File: src/rtl/lw_sha_ahb_mc_bridge.sv
// lw_sha_ahb_mc_bridge: AHB-Lite slave feeding one hash core from NUM_CH round-robin scheduled word FIFOs
module lw_sha_ahb_mc_bridge #(
  parameter int DATA_WIDTH  = 32,
  parameter int NUM_CH      = 4,
  parameter int FIFO_DEPTH  = 16,
  parameter int BLOCK_WORDS = 16,
  parameter int ADDR_WIDTH  = 12,
  localparam int CW = NUM_CH > 1 ? $clog2(NUM_CH) : 1
) (
  input  logic                  hclk,
  input  logic                  hresetn,
  input  logic                  hsel,
  input  logic                  hwrite,
  input  logic [ADDR_WIDTH-1:0] haddr,
  input  logic [1:0]            htrans,
  input  logic [2:0]            hsize,
  input  logic [DATA_WIDTH-1:0] hwdata,
  input  logic                  hready,
  output logic [DATA_WIDTH-1:0] hrdata,
  output logic                  hreadyout,
  output logic                  hresp,
  output logic                  core_valid_o,
  input  logic                  core_ready_i,
  output logic [DATA_WIDTH-1:0] core_data_o,
  output logic                  core_sob_o,
  output logic                  core_last_o,
  output logic [CW-1:0]         core_ch_o,
  output logic                  core_abort_o,
  input  logic                  core_done_i,
  input  logic [CW-1:0]         core_done_ch_i,
  output logic                  irq_o
);
  localparam int AW = $clog2(FIFO_DEPTH);
  localparam int LW = AW + 1;
  localparam int BW = $clog2(DATA_WIDTH / 8);
  localparam int FW = ADDR_WIDTH - 6;

  typedef enum logic {IDLE, STREAM} state_t;

  state_t                  state_q, state_d;
  logic                    dp_q, wr_q, bad_q, err2_q, irq_q;
  logic [FW-1:0]           chan_q;
  logic [5:0]              slot_q;
  logic [CW-1:0]           grant_q, grant_d, rr_q, rr_d, pick, chi;
  logic [LW-1:0]           bcnt_q, bcnt_d;
  logic [LW-1:0]           level_q [NUM_CH];
  logic [LW-1:0]           lastcnt_q [NUM_CH];
  logic [AW-1:0]           wp_q [NUM_CH];
  logic [AW-1:0]           rp_q [NUM_CH];
  logic [DATA_WIDTH:0]     mem_q [NUM_CH][FIFO_DEPTH];
  logic [NUM_CH-1:0]       ovf_q, stat_q, stat_d, en_q, elig, push_c, pop_c, fl_c;
  logic                    cap, glob, ch_ok, is_push, err, push_ok, ctrl_wr, flush, clrov;
  logic                    flush_g, pop, blk_end, pick_ok, gw0, gw1;
  logic [DATA_WIDTH:0]     head;
  logic [DATA_WIDTH-1:0]   rdv;

  assign cap     = hsel & hready & (htrans inside {2'b10, 2'b11});
  assign glob    = chan_q == FW'(63);
  assign ch_ok   = chan_q < FW'(NUM_CH);
  assign chi     = chan_q[CW-1:0];
  assign is_push = dp_q & wr_q & ch_ok & (slot_q < 6'd2);
  assign err     = dp_q & (bad_q | (is_push & (level_q[chi] == LW'(FIFO_DEPTH))));
  assign push_ok = is_push & ~err;
  assign ctrl_wr = dp_q & wr_q & ch_ok & ~bad_q & (slot_q == 6'd3);
  assign flush   = ctrl_wr & hwdata[0];
  assign clrov   = ctrl_wr & hwdata[1];
  assign gw0     = dp_q & wr_q & ~bad_q & glob & (slot_q == 6'd0);
  assign gw1     = dp_q & wr_q & ~bad_q & glob & (slot_q == 6'd1);
  assign flush_g = flush & (state_q == STREAM) & (chi == grant_q);
  assign head    = mem_q[grant_q][rp_q[grant_q]];

  assign core_valid_o = (state_q == STREAM) & (level_q[grant_q] != '0) & ~flush_g;
  assign pop          = core_valid_o & core_ready_i;
  assign blk_end      = pop & ((bcnt_q == LW'(BLOCK_WORDS - 1)) | head[DATA_WIDTH]);
  assign core_data_o  = core_valid_o ? head[DATA_WIDTH-1:0] : '0;
  assign core_last_o  = core_valid_o & head[DATA_WIDTH];
  assign core_sob_o   = core_valid_o & (bcnt_q == '0);
  assign core_ch_o    = core_valid_o ? grant_q : '0;
  assign core_abort_o = flush_g;

  assign rdv = glob ? (slot_q == 6'd0 ? DATA_WIDTH'(stat_q) : slot_q == 6'd1 ? DATA_WIDTH'(en_q) : '0)
             : (ch_ok && slot_q == 6'd2) ? DATA_WIDTH'({ovf_q[chi], (state_q == STREAM) && (grant_q == chi),
                 level_q[chi] == '0, level_q[chi] == LW'(FIFO_DEPTH), 16'(level_q[chi])}) : '0;
  assign hrdata    = (dp_q & ~wr_q & ~bad_q) ? rdv : '0;
  assign hreadyout = ~err;
  assign hresp     = err | err2_q;
  assign irq_o     = irq_q;
  assign stat_d    = (stat_q & ~(gw0 ? hwdata[NUM_CH-1:0] : '0)) | (core_done_i ? NUM_CH'(1) << core_done_ch_i : '0);

  // per-channel strobes, eligibility and round-robin pick starting at rr_q
  always_comb begin
    push_c  = '0;
    pop_c   = '0;
    fl_c    = '0;
    elig    = '0;
    pick_ok = 1'b0;
    pick    = '0;
    for (int i = 0; i < NUM_CH; i++) begin
      push_c[i] = push_ok && chi == CW'(i);
      pop_c[i]  = pop && grant_q == CW'(i);
      fl_c[i]   = flush && chi == CW'(i);
      elig[i]   = (level_q[i] >= LW'(BLOCK_WORDS)) || (lastcnt_q[i] != '0);
    end
    for (int i = 0; i < NUM_CH; i++) begin
      if (!pick_ok && elig[(int'(rr_q) + i) % NUM_CH]) begin
        pick_ok = 1'b1;
        pick    = CW'((int'(rr_q) + i) % NUM_CH);
      end
    end
  end

  // scheduler next state: grant in IDLE, count beats and end or abort blocks in STREAM
  always_comb begin
    state_d = state_q;
    grant_d = grant_q;
    rr_d    = rr_q;
    bcnt_d  = bcnt_q;
    if (state_q == IDLE) begin
      if (pick_ok) begin
        state_d = STREAM;
        grant_d = pick;
        bcnt_d  = '0;
      end
    end else if (flush_g) begin
      state_d = IDLE;
      bcnt_d  = '0;
    end else if (blk_end) begin
      state_d = IDLE;
      rr_d    = grant_q == CW'(NUM_CH - 1) ? '0 : grant_q + 1'b1;
      bcnt_d  = '0;
    end else if (pop) begin
      bcnt_d = bcnt_q + 1'b1;
    end
  end

  // AHB address-phase capture and error second-cycle flag
  always_ff @(posedge hclk or negedge hresetn) begin
    if (!hresetn) begin
      dp_q   <= 1'b0;
      wr_q   <= 1'b0;
      bad_q  <= 1'b0;
      err2_q <= 1'b0;
      chan_q <= '0;
      slot_q <= '0;
    end else begin
      dp_q   <= cap;
      err2_q <= err;
      if (cap) begin
        wr_q   <= hwrite;
        chan_q <= haddr[ADDR_WIDTH-1:6];
        slot_q <= haddr[5:0] >> BW;
        bad_q  <= (haddr[ADDR_WIDTH-1:6] >= FW'(NUM_CH) && haddr[ADDR_WIDTH-1:6] != FW'(63)) || hsize != 3'(BW);
      end
    end
  end

  // scheduler state and interrupt registers
  always_ff @(posedge hclk or negedge hresetn) begin
    if (!hresetn) begin
      state_q <= IDLE;
      grant_q <= '0;
      rr_q    <= '0;
      bcnt_q  <= '0;
      stat_q  <= '0;
      en_q    <= '0;
      irq_q   <= 1'b0;
    end else begin
      state_q <= state_d;
      grant_q <= grant_d;
      rr_q    <= rr_d;
      bcnt_q  <= bcnt_d;
      stat_q  <= stat_d;
      en_q    <= gw1 ? hwdata[NUM_CH-1:0] : en_q;
      irq_q   <= |(stat_q & en_q);
    end
  end

  // FIFO pointers, levels, last-word counts and sticky overflow per channel
  always_ff @(posedge hclk or negedge hresetn) begin
    if (!hresetn) begin
      for (int c = 0; c < NUM_CH; c++) begin
        wp_q[c]      <= '0;
        rp_q[c]      <= '0;
        level_q[c]   <= '0;
        lastcnt_q[c] <= '0;
      end
      ovf_q <= '0;
    end else begin
      for (int c = 0; c < NUM_CH; c++) begin
        if (fl_c[c]) begin
          wp_q[c]      <= '0;
          rp_q[c]      <= '0;
          level_q[c]   <= '0;
          lastcnt_q[c] <= '0;
        end else begin
          wp_q[c]      <= wp_q[c] + AW'(push_c[c]);
          rp_q[c]      <= rp_q[c] + AW'(pop_c[c]);
          level_q[c]   <= level_q[c] + LW'(push_c[c]) - LW'(pop_c[c]);
          lastcnt_q[c] <= lastcnt_q[c] + LW'(push_c[c] & slot_q[0]) - LW'(pop_c[c] & head[DATA_WIDTH]);
        end
        ovf_q[c] <= (clrov && chi == CW'(c)) ? 1'b0 : (is_push && err && chi == CW'(c)) ? 1'b1 : ovf_q[c];
      end
    end
  end

  // FIFO storage, entry = {last, data}
  always_ff @(posedge hclk) begin
    if (push_ok) mem_q[chi][wp_q[chi]] <= {slot_q[0], hwdata};
  end
endmodule
File: config.mk
export PLATFORM = asap7
export DESIGN_NAME = lw_sha_ahb_mc_bridge
export DESIGN_NICKNAME = d
export VERILOG_FILES = /design/src/rtl/lw_sha_ahb_mc_bridge.sv
export SDC_FILE = /design/constraint.sdc
export NUM_CORES = 2
export LEC_CHECK = 0
export ABC_AREA = 0
export BUFFER_PORTS_ARGS = -buffer_cell BUFx2_ASAP7_75t_R
export CAP_MARGIN = 20
export CORE_MARGIN = 1
export CORE_UTILIZATION = 40
export CORNER = WC
export DETAILED_ROUTE_END_ITERATION = 16
export GPL_TIMING_DRIVEN = 0
export PLACE_DENSITY = 0.67
export SYNTH_ARGS = -nofsm -noshare
export SYNTH_HDL_FRONTEND = slang
export SYNTH_SLANG_ARGS = --single-unit
File: constraint.sdc
# times in ps, capacitances in fF
create_clock -name hclk -period 840 [get_ports hclk]
set_clock_uncertainty 5 [all_clocks]
set_input_delay 168 -clock hclk [delete_from_list [all_inputs] [get_ports hclk]]
set_output_delay 168 -clock hclk [all_outputs]
set_load 2 [all_outputs]
==> flow_summary_export.csv <==
group,metric,value,unit
floorplanning,die_x,64.7,um
layout,fillerInstances,19400,
clocking,clock_path_buffers,4,
critical_path,path_max_fanout,10,
sta,tightest_slew,214,ps
synth,ys_warn_count,1,
clocking,numCtsBuffers,134,
synth,synth_area,0.00157,mm2
min_path,worst_hold_path_type,"in2async",
critical_path,cp_common_cell,"BUFx6f",
placement,dp_cells,13500,
sta,relSlewSlack,33.1,%
pwr,total_leakage_power,24.5,uW
synth,synthArstFlopShare,4.91,%
global_route,grt_util_all_layers,15.2,%
global_route,gr-total-overflow,0,
placement,portBuffers,76,
critical_path,crit_path_top_delay_cell,"DFFASRHQNx1",
sta,hold_viol,0,
critical_path,reg2reg_slack,-108,ps
sta,setup_viol_count_final,52,
detailed_routing,wire_per_inst,4.03,um
sta,setup_slack,-255,ps
clocking,cts_tree,"done",
detailed_routing,drc,0,
floorplanning,die-area,0.00419,mm2
floorplanning,num_rows,231,
detailed_routing,ant_nets,0,
detailed_routing,drt_first_iter_violations,2734,
layout,diodes,0,
detailed_routing,vias,122000,
layout,fin_nets,13100,
layout,syn_to_final_growth,8.44,%
critical_path,end_kind,"output port",
sta,min_period,1095,ps
synth,ys_seq_area_share,41.8,%
detailed_routing,viasPerCell,8.87,
clocking,cts.sinks,2221,
detailed_routing,dr.pass1.iters,5,
synth,syn_inst,12600,
detailed_routing,wirelength,55.6,mm
pwr,power_density,5630,mW/mm2
sta,rsz0062_at_grt,"true",
floorplanning,core,0.00391,mm2
layout,multi_input_area,768,um2
global_route,grt_pass1_wl,73.0,mm
pwr,power_switching,3550,uW
critical_path,critPathLaunch,"grant_q[1]$_DFFE_PN0P_",
critical_path,reg2regPathDepth,18,
floorplanning,ios,131,
synth,synth_compound_area_share,28.7,%
sta,timing.final.crit_share,130,%
sta,fmax,0.914,GHz
layout,layout.cells.non_filler,13800,
floorplanning,initial_utilization,40.3,%
critical_path,crit_cells,12,
layout,drive_gt1_share,34.9,%
pwr,pwr-share-clk,24.5,%
synth,ys.flop_type,"DFFHQNx1",
critical_path,cp_num_buf_inv,7,
placement,dpl_worst_slack,-256,ps
critical_path,critPathArrivalTime,922,ps
synth,synth-seq-cells,2221,
run_status,status,"finished, violations left",
critical_path,start_kind,"register",
critical_path,worstPathCellList,"BUFx6f, BUFx4f, BUFx12f, BUFx6f, BUFx6f, BUFx3, AO21x1, OA211x2, OR3x1, OA211x2, OA21x2, BUFx6f",
synth,syn_avg_cell_area,0.125,um2
critical_path,crit_type,"reg2out",
run_status,failed_checks,"setup timing",
run,maxCapViolCount,0,
pwr,p_int,6030,uW
critical_path,cpLargestDelayFamily,"buffers and inverters",
placement,routabilityCongestion,0.675,
synth,synth_comb_area_leader,"compound AO/OA/AOI/OAI gates",
critical_path,cp_data_required_time,667,ps
synth,synth_xor_area_share,0.561,%
pwr,vdd_ir_drop_max,2.73,mV
critical_path,rr_startpoint,"grant_q[0]$_DFFE_PN0P_",
clocking,root_buffer,"BUFx16f",
clocking,clk_latency,173,ps
pwr,pwr-share-comb,48.5,%
synth,synth-adder-area-share,0.104,%
sta,drv_slew,0,
global_route,grt_pass1_vias,99600,
global_route,grt_max_degree,47,
floorplanning,chipHeight,64.7,um
synth,yosysUniqueCellTypes,45,
clocking,clk_pin_slew,21,ps
pwr,swShare,36.9,%
pwr,seqPwrFrac,27.0,%
layout,seq_area,657,um2
placement,hpwl,44.3,mm
clocking,htreeDepth,4,
critical_path,max_stage_delay,118,ps
synth,synth-simple-area-share,19.3,%
## cells by family (layout without fill, tap and decap cells)
group	after synthesis	after routing
other	2	132
adder cells (fa/ha/maj)	8	8
flip-flops	2221	2221
XOR/XNOR	55	55
buffers and inverters	2381	2764
AND/OR/NAND/NOR	3443	3443
AO/OA/AOI/OAI	4476	4476
## placed cells by master, fill, tap and decap left out, drive strengths merged, types with 9 or more instances in the layout
master,netlist,routed
NAND2,1676,1676
OA21,1449,1449
AND5,9,9
AND2,94,94
TIELO,1,23
INV,1084,1110
NOR2,811,811
OR3,479,479
OR2,79,79
XNOR2,39,39
AO221,15,15
AND4,30,30
AOI21,16,16
AO21,1777,1777
TIEHI,1,109
DFFHQN,2112,2112
OAI21,90,90
OA211,1103,1103
BUF,1297,1653
XOR2,16,16
DFFASRHQN,109,109
AND3,231,231
OR4,21,21
## cells in the mapped netlist, drive strengths merged, types with 2 or more instances
cell type / n / share of area, %
DFFASRHQN: 109 / 2.6
AOI211: 5 / 0.056
INV: 1084 / 3.0
AO21: 1777 / 9.9
BUF: 1297 / 6.6
AO221: 15 / 0.14
OA211: 1103 / 8.2
AND5: 9 / 0.078
OAI21: 90 / 0.67
NOR3: 4 / 0.041
AOI21: 16 / 0.12
AO22: 4 / 0.033
FA: 8 / 0.10
OR4: 21 / 0.14
OR2: 79 / 0.44
OAI22: 2 / 0.019
DFFHQN: 2112 / 39
AO211: 5 / 0.074
XOR2: 16 / 0.16
OA22: 2 / 0.019
AO32: 5 / 0.037
NAND2: 1676 / 9.3
OR5: 8 / 0.059
AND2: 94 / 0.53
OR3: 479 / 2.7
AND3: 231 / 1.3
XNOR2: 39 / 0.40
NOR2: 811 / 4.5
OA21: 1449 / 9.4
AND4: 30 / 0.19
## per-layer routing
layer | up-vias | track usage [%] | wire length [um]
M4 | 1033 | 6.85 | 9630
M6 | 34 | 0.333 | 213
M3 | 9940 | 30.6 | 26100
M2 | 68600 | 33.8 | 18100
M5 | 113 | 2.45 | 1430
M1 | 42700 | - | -
M7 | - | 0.288 | 123
## state kept, by name, indices dropped and copies added, names as in the netlist
name / cells
slot_q: 4
wr_q: 1
bad_q: 1
stat_q: 4
ovf_q: 4
lastcnt_q: 20
level_q: 20
en_q: 4
chan_q: 6
mem_q: 2112
err2_q: 1
irq_o: 1
bcnt_q: 5
rr_q: 2
rp_q: 16
wp_q: 16
state_q: 1
grant_q: 2
dp_q: 1
## power by group through the flow
stage / Sequential, uW / Combinational [uW] / Clock, uW
5_1_grt: 2600 / 4720 / 2400
2_1_floorplan: 2670 / 2980 / 0
3_3_place_gp: 2680 / 4140 / 0
4_1_cts: 2600 / 4460 / 2330
6_report: 2600 / 4660 / 2350
3_5_place_dp: 2680 / 4150 / 0
## metrics by stage
step	hold slack (ps)	total power [uW]	utilization (%)	cell area (um2)	TNS, ps
2_1_floorplan	88.8	5650	-	1580	0
3_3_place_gp	90.9	6810	41.1	1600	-11909
3_5_place_dp	91.0	6820	41.1	1610	-12160
4_1_cts	4.38	9380	43.5	1700	-8860
5_1_grt	15.2	9710	43.7	1710	-9878
6_report	20.0	9610	43.7	1710	-8924
## area by class of cell
type / instances / share of cell area [%]
multi-input combinational: 7982 / 45.0
timing repair buffer: 164 / 1.04
tie: 132 / 0.338
sequential: 2221 / 38.5
clock buffer: 198 / 3.97
clock inverter: 27 / 0.156
tap: 695 / 1.19
inverter: 1084 / 2.78
buffer: 1291 / 6.97
## worst paths after layout
kind	endpoint
worst min-delay path	dp_q$_DFF_PN0_
worst min register to register	mem_q[1][275]$_DFFE_PP_
worst max-delay path	core_data_o[22]
max in group asynchronous	rp_q[10]$_DFF_PN0_
worst max register to register	lastcnt_q[19]$_DFF_PN0_
min in group hclk	wr_q$_DFFE_PN0P_
## what timing repair did
action	CTS	global route
gates cloned	15	2
endpoints found under the hold margin	24	0
pin swaps	52	114
hold buffers	1	0
endpoints found under the setup margin	336	214
resized for setup	604	147
setup buffers	43	28
(Power assumes the default switching activity.)
